`src/rtl/mem_requester_if.sv`:
```
`default_nettype none
// ============================================================================
// Module      : mem_requester_if
// Description : Bundles the command, response and memory-strobe signals of
//               the 256-bit word memory requester.
//               master : the requester (drives reqReady, rsp*, busy, mem*)
//               slave  : command source / response sink / memory responder
//               Command : reqValid, reqReady, reqRW, reqAddr, reqLen, reqData
//               Response: rspValid, rspRW, rspData, busy
//               Memory  : memAddr, memRW, memWrite, memDo, memBus
// Revision    : 1.0 - initial release
// ============================================================================
interface mem_requester_if #(
    parameter int ADDR_W = 8,
    parameter int DATA_W = 256
);
    logic              reqValid;
    logic              reqReady;
    logic              reqRW;
    logic [ADDR_W-1:0] reqAddr;
    logic [3:0]        reqLen;
    logic [DATA_W-1:0] reqData;
    logic              rspValid;
    logic              rspRW;
    logic [DATA_W-1:0] rspData;
    logic              busy;
    logic [ADDR_W-1:0] memAddr;
    logic              memRW;
    logic [DATA_W-1:0] memWrite;
    logic              memDo;
    logic [DATA_W-1:0] memBus;

    modport master (
        input  reqValid, reqRW, reqAddr, reqLen, reqData, memBus,
        output reqReady, rspValid, rspRW, rspData, busy,
               memAddr, memRW, memWrite, memDo
    );

    modport slave (
        output reqValid, reqRW, reqAddr, reqLen, reqData, memBus,
        input  reqReady, rspValid, rspRW, rspData, busy,
               memAddr, memRW, memWrite, memDo
    );
endinterface
`default_nettype wire

```
`src/rtl/mem_requester.sv`:
```
`default_nettype none
// ============================================================================
// Module      : mem_requester
// Description : Initiator of the strobe-based word memory interface. Accepts
//               single-word writes and 1..8 beat address-incrementing read
//               bursts, sequences memAddr/memRW/memWrite/memDo toward the
//               responder and returns each beat on a one-cycle rspValid.
//               Ports: clk, nReset (async active-low), bus (master modport
//               of mem_requester_if carrying command, response and memory
//               signals).
// Revision    : 1.0 - initial release
// ============================================================================
module mem_requester #(
    parameter int ADDR_W = 8,
    parameter int DATA_W = 256,
    parameter int DEPTH  = 8
) (
    input  wire logic       clk,
    input  wire logic       nReset,
    mem_requester_if.master bus
);

    localparam logic [ADDR_W-1:0] c_depth    = ADDR_W'(DEPTH);
    localparam logic [ADDR_W-1:0] c_lastAddr = ADDR_W'(DEPTH - 1);

    typedef enum logic [1:0] {
        S_IDLE    = 2'd0,
        S_SETUP   = 2'd1,
        S_STROBE  = 2'd2,
        S_CAPTURE = 2'd3
    } state_t;

    state_t            r_state;
    state_t            w_nextState;
    logic              w_accept;
    logic              w_moreBeats;
    logic [3:0]        w_len;
    logic [3:0]        r_beats;
    logic [ADDR_W-1:0] r_memAddr;
    logic              r_memRW;
    logic [DATA_W-1:0] r_memWrite;
    logic              r_memDo;
    logic              r_rspValid;
    logic              r_rspRW;
    logic [DATA_W-1:0] r_rspData;

    // State register
    always_ff @(posedge clk or negedge nReset) begin
        if (!nReset) begin
            r_state <= S_IDLE;
        end else begin
            r_state <= w_nextState;
        end
    end

    // Next-state and command-accept decode
    always_comb begin
        w_nextState = r_state;
        w_accept    = 1'b0;
        w_moreBeats = (r_beats > 4'd1);
        // Length 0 means one beat; anything above 8 is clamped to 8
        w_len = bus.reqLen;
        if (bus.reqLen == 4'd0) begin
            w_len = 4'd1;
        end else if (bus.reqLen > 4'd8) begin
            w_len = 4'd8;
        end
        case (r_state)
            S_IDLE: begin
                if (bus.reqValid) begin
                    w_accept    = 1'b1;
                    w_nextState = S_SETUP;
                end
            end
            S_SETUP:   w_nextState = S_STROBE;
            S_STROBE:  w_nextState = S_CAPTURE;
            S_CAPTURE: w_nextState = w_moreBeats ? S_SETUP : S_IDLE;
            default:   w_nextState = S_IDLE;
        endcase
    end

    // Datapath. Address/direction/write data are only updated on the edges
    // that enter SETUP (accept, or CAPTURE with beats left), so they are
    // guaranteed stable across the whole memDo pulse.
    always_ff @(posedge clk or negedge nReset) begin
        if (!nReset) begin
            r_beats    <= 4'd0;
            r_memAddr  <= '0;
            r_memRW    <= 1'b1;
            r_memWrite <= '0;
            r_memDo    <= 1'b0;
            r_rspValid <= 1'b0;
            r_rspRW    <= 1'b1;
            r_rspData  <= '0;
        end else begin
            r_rspValid <= 1'b0;
            // Registered strobe: high exactly for the STROBE state
            r_memDo    <= (w_nextState == S_STROBE);
            if (w_accept) begin
                r_memAddr  <= bus.reqAddr % c_depth;
                r_memRW    <= bus.reqRW;
                r_memWrite <= bus.reqData;
                r_beats    <= bus.reqRW ? w_len : 4'd1;
            end
            if (r_state == S_CAPTURE) begin
                r_rspValid <= 1'b1;
                r_rspRW    <= r_memRW;
                if (r_memRW) begin
                    r_rspData <= bus.memBus;
                end
                r_beats <= r_beats - 4'd1;
                if (w_moreBeats) begin
                    r_memAddr <= (r_memAddr == c_lastAddr) ? '0
                                                           : r_memAddr + ADDR_W'(1);
                end
            end
        end
    end

    assign bus.reqReady = (r_state == S_IDLE);
    assign bus.busy     = (r_state != S_IDLE);
    assign bus.memAddr  = r_memAddr;
    assign bus.memRW    = r_memRW;
    assign bus.memWrite = r_memWrite;
    assign bus.memDo    = r_memDo;
    assign bus.rspValid = r_rspValid;
    assign bus.rspRW    = r_rspRW;
    assign bus.rspData  = r_rspData;

endmodule
`default_nettype wire

```
`src/flat_wrapper.sv`:
```
// flat-port wrapper written by rule: the top's interface ports become plain ports
module mem_requester_flat 
#(
    parameter int ADDR_W = 8,
    parameter int DATA_W = 256,
    parameter int DEPTH  = 8
)
  (clk, nReset, bus_reqValid, bus_reqRW, bus_reqAddr, bus_reqLen, bus_reqData, bus_memBus, bus_reqReady, bus_rspValid, bus_rspRW, bus_rspData, bus_busy, bus_memAddr, bus_memRW, bus_memWrite, bus_memDo);
  mem_requester_if #(.ADDR_W(ADDR_W), .DATA_W(DATA_W)) bus_i ();
  input  wire logic clk;
  input  wire logic nReset;
  input wire logic [$bits(bus_i.reqValid)-1:0] bus_reqValid;
  input wire logic [$bits(bus_i.reqRW)-1:0] bus_reqRW;
  input wire logic [$bits(bus_i.reqAddr)-1:0] bus_reqAddr;
  input wire logic [$bits(bus_i.reqLen)-1:0] bus_reqLen;
  input wire logic [$bits(bus_i.reqData)-1:0] bus_reqData;
  input wire logic [$bits(bus_i.memBus)-1:0] bus_memBus;
  output wire logic [$bits(bus_i.reqReady)-1:0] bus_reqReady;
  output wire logic [$bits(bus_i.rspValid)-1:0] bus_rspValid;
  output wire logic [$bits(bus_i.rspRW)-1:0] bus_rspRW;
  output wire logic [$bits(bus_i.rspData)-1:0] bus_rspData;
  output wire logic [$bits(bus_i.busy)-1:0] bus_busy;
  output wire logic [$bits(bus_i.memAddr)-1:0] bus_memAddr;
  output wire logic [$bits(bus_i.memRW)-1:0] bus_memRW;
  output wire logic [$bits(bus_i.memWrite)-1:0] bus_memWrite;
  output wire logic [$bits(bus_i.memDo)-1:0] bus_memDo;
  assign bus_i.reqValid = bus_reqValid;
  assign bus_i.reqRW = bus_reqRW;
  assign bus_i.reqAddr = bus_reqAddr;
  assign bus_i.reqLen = bus_reqLen;
  assign bus_i.reqData = bus_reqData;
  assign bus_i.memBus = bus_memBus;
  assign bus_reqReady = bus_i.reqReady;
  assign bus_rspValid = bus_i.rspValid;
  assign bus_rspRW = bus_i.rspRW;
  assign bus_rspData = bus_i.rspData;
  assign bus_busy = bus_i.busy;
  assign bus_memAddr = bus_i.memAddr;
  assign bus_memRW = bus_i.memRW;
  assign bus_memWrite = bus_i.memWrite;
  assign bus_memDo = bus_i.memDo;
  mem_requester #(.ADDR_W(ADDR_W), .DATA_W(DATA_W), .DEPTH(DEPTH)) u_core (.clk(clk), .nReset(nReset), .bus(bus_i));
endmodule
```
`config.mk`:
```
export PLATFORM = asap7
export DESIGN_NAME = mem_requester_flat
export DESIGN_NICKNAME = d
export VERILOG_FILES = /design/src/rtl/mem_requester_if.sv /design/src/rtl/mem_requester.sv /design/src/flat_wrapper.sv
export SDC_FILE = /design/constraint.sdc
export NUM_CORES = 1
export LEC_CHECK = 0
export BUFFER_PORTS_ARGS = -buffer_cell BUFx2_ASAP7_75t_R
export CORE_AREA = 1 1 34.7 34.9
export CORNER = BC
export CTS_BUF_LIST = BUFx4_ASAP7_75t_R
export CTS_CLUSTER_SIZE = 20
export DETAILED_ROUTE_END_ITERATION = 10
export DIE_AREA = 0 0 35.7 35.9
export GPL_ROUTABILITY_DRIVEN = 0
export PLACE_DENSITY = 0.53
export RECOVER_POWER = 50
export REMOVE_ABC_BUFFERS = 1
export SYNTH_ARGS = -nofsm -noshare
export SYNTH_HDL_FRONTEND = slang
export SYNTH_SLANG_ARGS = --single-unit
```
`constraint.sdc`:
```
# times in ps, capacitances in fF
create_clock -name clk -period 250 [get_ports clk]
set_input_delay 50 -clock clk [delete_from_list [all_inputs] [get_ports clk]]
set_output_delay 50 -clock clk [all_outputs]
set_load 0.5 [all_outputs]
```
# Yosys cells after proc, flatten, opt, wreduce, memory -nomap -nowiden
# Cells that the tools add are included.
# word_totals
latchBits,0
out_inout_bits,526
wordCells,38
ram_bits,0
memories,0
input_bits,528
register_bits,530
romBits,0
# op_classes
mux,15
order_cmp,2
bitwise_logic,0
mul,0
reduce_logical,5
eq_ne,5
shifts,0
n_div,0
addsub,2
# op_table
cell,n
8-bit 2-to-1 mux,4
4-bit 2-to-1 mux,5
8-bit by 1-bit adder with 8-bit output (second input constant),1
8-bit by 3-bit equality test with 1-bit output (second input constant),1
2-bit case mux with 4 select lines,1
2-bit equality test (second input constant),3
4-bit by 1-bit greater-than comparator with 1-bit output (second input constant),1
4-bit greater-than comparator (second input constant),1
4-bit logical NOT,1
1-bit 2-to-1 mux,4
2-bit nonzero test,2
4-bit by 1-bit subtractor with 4-bit output (second input constant),1
2-bit by 1-bit equality test with 1-bit output (second input constant),1
2-bit logical NOT,1
2-bit 2-to-1 mux,1
2-bit AND reduction,1

# Depth between registers and ports, before layout
# Gate-level depths: netlist of run 1.
# depth
ltp_word,6
ltp_mapped,8
depth_no_buf,5

# Worst setup path after synthesis of run 1
# OpenSTA, ideal clock, no wires.
# synth_path
path_type,register to register
start,register u_core.r_state[1]
end,register u_core.r_memAddr[7] (netlist: u_core.bus.memAddr[7])
stages_incl_launch_ff,7
required_time_ps,244.8
period_less_slack_ps,182.2
arrival_ps,177.0
setup_slack_ps,67.8
path_buffers,2
setup_time_ps,5.2
path_cell_list,DFFASRHQNx1 > BUFx6f > OR2x2 > BUFx6f > OR5x2 > OA211x2 > AO21x2
# synth_via
elab_chain_cells,5
# synth_lines
item,line,source
from (decl),mem_requester.sv:33,state_t r_state;
from (signal assigned),mem_requester.sv:52,r_state <= w_nextState;
2-bit logical NOT,mem_requester.sv:68,case (r_state)
1-bit 2-to-1 mux,mem_requester.sv:68,
8-bit 2-to-1 mux,mem_requester.sv:99,if (w_accept) begin
8-bit 2-to-1 mux,mem_requester.sv:112,if (w_moreBeats) begin
8-bit 2-to-1 mux (*),mem_requester.sv:105,if (r_state == S_CAPTURE) begin
to (signal assigned),mem_requester.sv:100,r_memAddr <= bus.reqAddr % c_depth;
to (signal assigned),mem_requester.sv:113,r_memAddr <= (r_memAddr == c_lastAddr) ? '0
to (decl),mem_requester.sv:39,logic [ADDR_W-1:0] r_memAddr;
# Every way passes the cells marked *; elsewhere a longest branch is shown, timed or not.
# A chain may end at the register's enable or synchronous reset.

# Worst setup path in the final report of run 1
# layout_path
start,register u_core.r_state[0]
end,register u_core.r_rspData[30] (netlist: u_core.bus.rspData[30])
# layout_via
elab_chain_cells,2
# layout_lines
item,line,source
2-bit equality test,mem_requester.sv:105,
2-bit AND reduction (no line),--,
to (signal assigned),mem_requester.sv:109,r_rspData <= bus.memBus;
to (decl),mem_requester.sv:45,logic [DATA_W-1:0] r_rspData;
# No other way between the ends.

==> reports/qor.txt, run 1 <==
Detail Placement HPWL = 8.79 mm
Post-route ant nets = 0
Skew-Pair Late Insertion Delay = 83 ps
Category of the worst setup path capture point = flip-flop
Row count = 125
H-tree levels = 3
Most frequent cells in the layout = BUFx2 (2376), INVx1 (532), DFFASRHQNx1 (530), TIEHIx1 (530), AO21x1 (519)
Hold endpoint = u_core.bus.memWrite[89]
Drt wl/cell = 2.16 um
RSZ-0062 raised after global routing = no
Initial Util = 29.1%
Multi-input logic area = 95.7 um^2
Cell mode on critical path = BUFx3
Worst Path Buf+Inv = 3
DP Worst Slack = 29.5 ps
Fillers = 6023
Synthesized instance count = 2261
Cell variety after synth = 30
DRC viols = 0
Yosys warns = 1
Post-synthesis adder-cell area fraction = 0%
Initial drt markers = 749
Die X-Extent = 35.7 um
Core Area = 1140 um^2
Final setup skew = 5.45 ps
Post-synth top flop = DFFASRHQNx1
R2R Setup Slk = 2 ps
Hold crit path type = primary input to flip-flop
Pre-Repair DR Iteration Count = 4
Critical path peak fanout = 40
Largest stage delay, worst path = 50 ps
Port bufs = 1048
Sequential area share after synthesis = 60.9%
CP required = 328 ps
Total Routing Usage GR = 10.7%
Status = finished clean
Mapped Avg Cell Area = 0.146 um^2
Synthesized cell area = 330 um^2
Yosys top cell area share = 60.9%
Tcrit/Tclk final = 99.1%
Share of cells above drive strength 1 = 59.1%
Max Cap Viol = 0
Reg2reg end = u_core.bus.rspData[30]
Final Non-Filler Cells = 5554
First-pass GRT wire length = 16.8 mm
Fin Hold WS = 9.40 ps
Async set-reset flop share out of synthesis = 100%
Area leader, netlist = DFFASRHQNx1
Area delta synth->final = 65.1%
R2R cell count = 6
Final nets = 5707
Final core utilization = 48.0%
Fin area = 545 um^2
Final setup vio count = 0
N_diodes = 0
WS Path Type = flip-flop to flip-flop
Crit path time final = 248 ps
Clk slew on worst S/H paths = 14 ps
Fin. Hold Viols = 0
Clock buffer depth = 3
Worst Setup Start Kind = flip-flop
CTS tree = built
Die Y = 35.9 um
Most common cell after layout, fill and taps aside = BUFx2
Fmax = 4030 MHz
Xor/xnor share of the synthesized area = 0.0486%
Slew Limit Headroom = 28.3%
Die area = 1280 um^2
Min-Delay Path Depth = 4
Critical path, cell by cell = BUFx3, OR3x4, BUFx3, AND2x2, AO21x1, BUFx2
Max stage delay cell, worst path = DFFASRHQNx1
Simple-gate area share of the yosys netlist = 14.4%
Largest net degree at the start of global routing = 70
Ranking of synthesized cells by area = DFFASRHQNx1 (61%), AO21x1 (14%), AND2x2 (14%), INVx1 (7.0%), BUFx2 (1.9%)
Num CTS Buffers = 95
Slew @ Worst Pin = 229 ps
Register area = 201 um^2
Placed Cells = 4095
PwrDens = 30100 nW/um^2
Compound-Gate Fraction of Synth Area = 14.4%
CTS root buf = BUFx4
I/O Pins = 1054
CP top delay family = simple AND/OR/NAND/NOR gates
Routed via count = 32300
GRT overflow = 0
Final WL = 12.0 mm
CTS Sinks = 530
Fin. max-slew vios = 0
Yosys reg bits = 530
Max VDD drop = 0.00599 V
Largest family of logic cells by synthesized area = simple AND/OR/NAND/NOR gates
Vias/cell = 5.81
Worst hold start = bus_reqData[89]
Dpl cell area = 436 um^2
Data arrival, critical path = 326 ps
Vias in the first global route = 28100
Leakage = 266 nW
Reg2reg start = u_core.r_state[0]
Fin worst setup slack = 2.13 ps
==> sequential cells by signal, indices dropped and copies added (netlist names) <==
signal,cells
u_core.r_state,2
u_core.bus.rspRW,1
u_core.bus.memAddr,8
u_core.bus.rspValid,1
u_core.bus.rspData,256
u_core.r_beats,4
u_core.bus.memRW,1
u_core.bus.memWrite,256
u_core.bus.memDo,1
==> what timing repair did <==
action / CTS / global route
cloned: 0 / 0
endpoints found under the setup margin: 2 / 16
hold buffers: 852 / 446
endpoints found under the hold margin: 569 / 224
setup buffers: 2 / 0
resized for setup: 0 / 4
==> report_power, final <==
part / internal, mW / total, mW / switching [mW] / leakage, nW
registers: 5.18 / 5.64 / 0.457 / 59.8
logic: 4.73 / 8.18 / 3.45 / 195
clock network: 1.39 / 2.61 / 1.22 / 11.7
==> layer usage <==
layer  up-vias  track usage, %  wire length (um)
M6           0               0                 2
M4         637            8.28              2250
M2       16900            22.3              3960
M3        2654            18.8              5050
M5           6            4.31               741
M1       12100               -                 -
M7           -               0                 0
==> layout make-up <==
type / count / share of cell area (%)
sequential: 530 / 36.9
timing repair buffer: 2409 / 32.5
multi-input combinational: 1080 / 17.6
inverter: 533 / 4.29
tie: 530 / 4.25
clock buffer: 146 / 2.73
tap: 313 / 1.67
clock inverter: 13 / 0.163
==> metrics by stage <==
stage               TNS [ps]  power (mW)
floorplan            -168850        10.3
global placement           0        12.5
detailed placement         0        12.6
CTS                        0        16.3
global route               0        17.0
finish                     0        16.4
==> cell families (layout without fill, tap and decap cells) <==
logic type	Yosys count	count (layout)
buffers and inverters	650	3101
and+or+nand+nor	542	542
AOI/OAI and AO/OA	537	537
DFF	530	530
other	1	530
xor gates and xnor gates	1	1
==> cells in the mapped netlist, drive strengths merged (2+ instances only) <==
| library cell | count |
|---|---|
| OA211 | 4 |
| OR2 | 3 |
| AO221 | 3 |
| INV | 533 |
| BUF | 117 |
| OAI21 | 2 |
| AO21 | 520 |
| DFFASRHQN | 530 |
| AND3 | 10 |
| AND2 | 513 |
| OR3 | 2 |
| OR4 | 4 |
| NOR2 | 5 |
| AND4 | 2 |
| OA21 | 4 |
==> how the worst max path moves through the flow <==
stage | cells after the start | end | start
2_1_floorplan | 4 | u_core.bus.memAddr[1] | u_core.r_state[0]
3_3_place_gp | 4 | u_core.bus.rspData[17] | u_core.r_state[0]
3_5_place_dp | 4 | u_core.bus.rspData[17] | u_core.r_state[0]
4_1_cts | 4 | bus_reqReady | u_core.r_state[1]
5_1_grt | 4 | bus_reqReady | u_core.r_state[1]
6_report | 6 | u_core.bus.rspData[30] | u_core.r_state[0]
==> worst register-to-register path, stage delays in order, from the launching register on <==
cell         delay (ps)
DFFASRHQNx1          50
BUFx3                24
OR3x4                44
BUFx3                38
AND2x2               58
AO21x1               16
BUFx2                14
(Power assumes the default switching activity.)
==> run 2: changes to the inputs <==
--- a/config.mk
+++ b/config.mk
@@ -6,6 +6,7 @@
 export NUM_CORES = 1
 export LEC_CHECK = 0
 export BUFFER_PORTS_ARGS = -buffer_cell BUFx2_ASAP7_75t_R
+export CAP_MARGIN = 20
 export CORE_AREA = 1 1 34.7 34.9
 export CORNER = BC
 export CTS_BUF_LIST = BUFx4_ASAP7_75t_R
==> constraint.sdc (replaced) <==
# times in ps, capacitances in fF
create_clock -name clk -period 240 [get_ports clk]
set_input_delay 48 -clock clk [delete_from_list [all_inputs] [get_ports clk]]
set_output_delay 48 -clock clk [all_outputs]
set_load 0.5 [all_outputs]
==> run 2 against run 1 <==
Against the previous run:
- global-route usage about the same
- combinational power increased by 6.6%
- sequential share of layout area decreased by 0.31 points
- clock power increased by 2%
- worst hold slack improved by 1.3 ps
- non-clock buffer count increased by 28
- worst setup slack got worse by 1.8 ps
==> reports/qor.txt, run 2 (synthesis results as in run 1) <==
Die X-Extent = 35.7 um (unchanged)
Max VDD drop = 0.00615 V (+2.8%)
Core Area = 1140 um^2 (unchanged)
Area delta synth->final = 66.5%
Fillers = 6055 (+0.53%)
Crit path time final = 240 ps (-8.19 ps)
Clk pwr share = 15.5% (-0.4 points)
CP required = 317 ps (-12 ps)
Detail Placement HPWL = 8.83 mm (+0.55%)
Initial drt markers = 549 (-27%)
CTS Sinks = 530 (unchanged)
Dpl cell area = 437 um^2 (+0.35%)
N_diodes = 0 (unchanged)
Fin area = 550 um^2 (+0.85%)
Combinational power share = 50.5% (+0.7 points)
Num CTS Buffers = 94 (-1.1%)
PwrDens = 31400 nW/um^2 (+4.2%)
First-pass GRT wire length = 17.0 mm (+0.64%)
Sequential power share = 34.0% (-0.3 points)
Routed via count = 32600 (+0.93%)
Status = finished clean
Worst Setup Start Kind = flip-flop
Category of the worst setup path capture point = flip-flop
Fin worst setup slack = 0.316 ps (-1.81 ps)
GRT overflow = 0 (unchanged)
Hold crit path type = primary input to flip-flop
Port bufs = 1048 (unchanged)
Switch share = 31.2% (+0.051 points)
Final core utilization = 48.4% (+0.41 points)
Int Power = 11.9 mW (+5.0%)
Initial Util = 29.1% (unchanged)
Most frequent cells in the layout = BUFx2 (2372), INVx1 (531), DFFASRHQNx1 (530), TIEHIx1 (530), AO21x1 (519)
RSZ-0062 raised after global routing = yes
H-tree levels = 3 (unchanged)
DRC viols = 0 (unchanged)
Pre-Repair DR Iteration Count = 4 (unchanged)
DP Worst Slack = 15.9 ps (-13.6 ps)
Drt wl/cell = 2.17 um (+0.31%)
Clk slew on worst S/H paths = 13 ps (about the same)
Fin. max-slew vios = 0 (unchanged)
M2 Wirelength = 4.03 mm (+1.8%)
Total Routing Usage GR = 10.8% (+0.030 points)
Final nets = 5735 (+0.49%)
CTS tree = built
I/O Pins = 1054 (unchanged)
Clock buffer depth = 3 (unchanged)
Die Y = 35.9 um (unchanged)
R2R cell count = 6 (unchanged)
Post-route ant nets = 0 (unchanged)
Min-Delay Path Depth = 5 (+1)
CTS root buf = BUFx4
Vias/cell = 5.84 (+0.46%)
Largest net degree at the start of global routing = 64 (-8.6%)
Tcrit/Tclk final = 99.9% (+0.72 points)
Most common cell after layout, fill and taps aside = BUFx2
Die area = 1280 um^2 (unchanged)
Final WL = 12.1 mm (+0.78%)
Leakage = 273 nW (+2.3%)
Final Non-Filler Cells = 5580 (+0.47%)
Vias in the first global route = 28500 (+1.5%)
Routed M3 length = 5.17 mm (+2.3%)
Share of cells above drive strength 1 = 59.4% (+0.24 points)
Slew @ Worst Pin = 214 ps (-15.4 ps)
Sw Pwr = 5.39 mW (+5.3%)
Final setup skew = 6.64 ps (+1.19 ps)
Fmax = 4170 MHz (+3.4%)
Fin Hold WS = 10.7 ps (+1.30 ps)
Skew-Pair Late Insertion Delay = 84 ps (about the same)
Critical path peak fanout = 59 (+48%)
WS Path Type = flip-flop to flip-flop
Max Cap Viol = 0 (unchanged)
Slew Limit Headroom = 33.1% (+4.8 points)
Fin. Hold Viols = 0 (unchanged)
Row count = 125 (unchanged)
Data arrival, critical path = 316 ps (-10 ps)
Final setup vio count = 0 (unchanged)
M4 Wirelength = 2.20 mm (-2.2%)
Placed Cells = 4108 (+0.32%)
==> run 2: cell types whose count changed in the layout (fill, tap and decap cells not counted), moves of 4 or more <==
cell,delta
BUFx6f,+20
INVx2,+4
BUFx2,-4
BUFx4,-6
BUFx3,+4
BUFx12f,+6
==> run 2: per-layer routing <==
metal  vias up  global-route usage (%)
M1       12100                       -
M2       17200                    22.6
M3        2624                    19.0
M4         617                    8.17
M5           2                    3.96
M6           0                       0
M7           -                       0
==> run 2: worst max-delay path, stage by stage, from the launching register on <==
cell and delay, ps:
DFFASRHQNx1 46, BUFx6f 17, BUFx3 16, AND3x4 28
BUFx24 29, AND2x2 34, AO21x1 16
==> run 2: cell type report <==
type                            count  area, um^2  share of cell area [%]
Sequential cell                   530         201                    36.5
Tie cell                          530        23.2                    4.22
Tap cell                          313        9.13                    1.66
Timing Repair Buffer             2437         182                    33.1
Inverter                          533        23.4                    4.25
Clock buffer                      140        14.3                    2.60
Clock inverter                     16        1.09                   0.199
Multi-Input combinational cell   1081        96.0                    17.5
==> run 2: path summary, 6_finish.rpt <==
check,from,to,slack [ps]
hold / removal,bus_memBus[239],u_core.bus.rspData[239],11
max in group asynchronous,nReset,u_core.bus.rspData[55],92
hold reg to reg,u_core.bus.memWrite[94],u_core.bus.memWrite[94],48
min in group asynchronous,nReset,u_core.bus.rspData[180],49
setup / recovery,u_core.r_state[0],u_core.bus.memWrite[13],0.3
setup reg to reg,u_core.r_state[0],u_core.bus.memWrite[13],0.3
==> run 2: repair_timing <==
| action | 4_1_cts | 5_1_grt |
|---|---|---|
| endpoints found under the setup margin | 2 | 98 |
| hold endpoints to repair | 637 | 225 |
| gates cloned | 0 | 6 |
| resized for setup | 0 | 37 |
| setup buffers | 2 | 6 |
| pin swaps | 0 | 1 |
| hold buffers | 854 | 448 |
==> run 2: power groups by stage <==
stage / Sequential (mW) / Clock [mW] / Combinational (mW)
floorplan: 5.90 / 0 / 4.83
global placement: 5.94 / 0 / 7.18
detailed placement: 5.95 / 0 / 7.19
CTS: 5.87 / 2.70 / 8.43
global route: 5.93 / 2.82 / 9.16
finish: 5.87 / 2.67 / 8.72
==> run 2: metrics by stage <==
stage	total power [mW]	setup TNS, ps
3_3_place_gp	13.1	0
6_report	17.3	0
4_1_cts	17.0	0
2_1_floorplan	10.7	-174120
5_1_grt	17.9	-6.99
3_5_place_dp	13.1	0
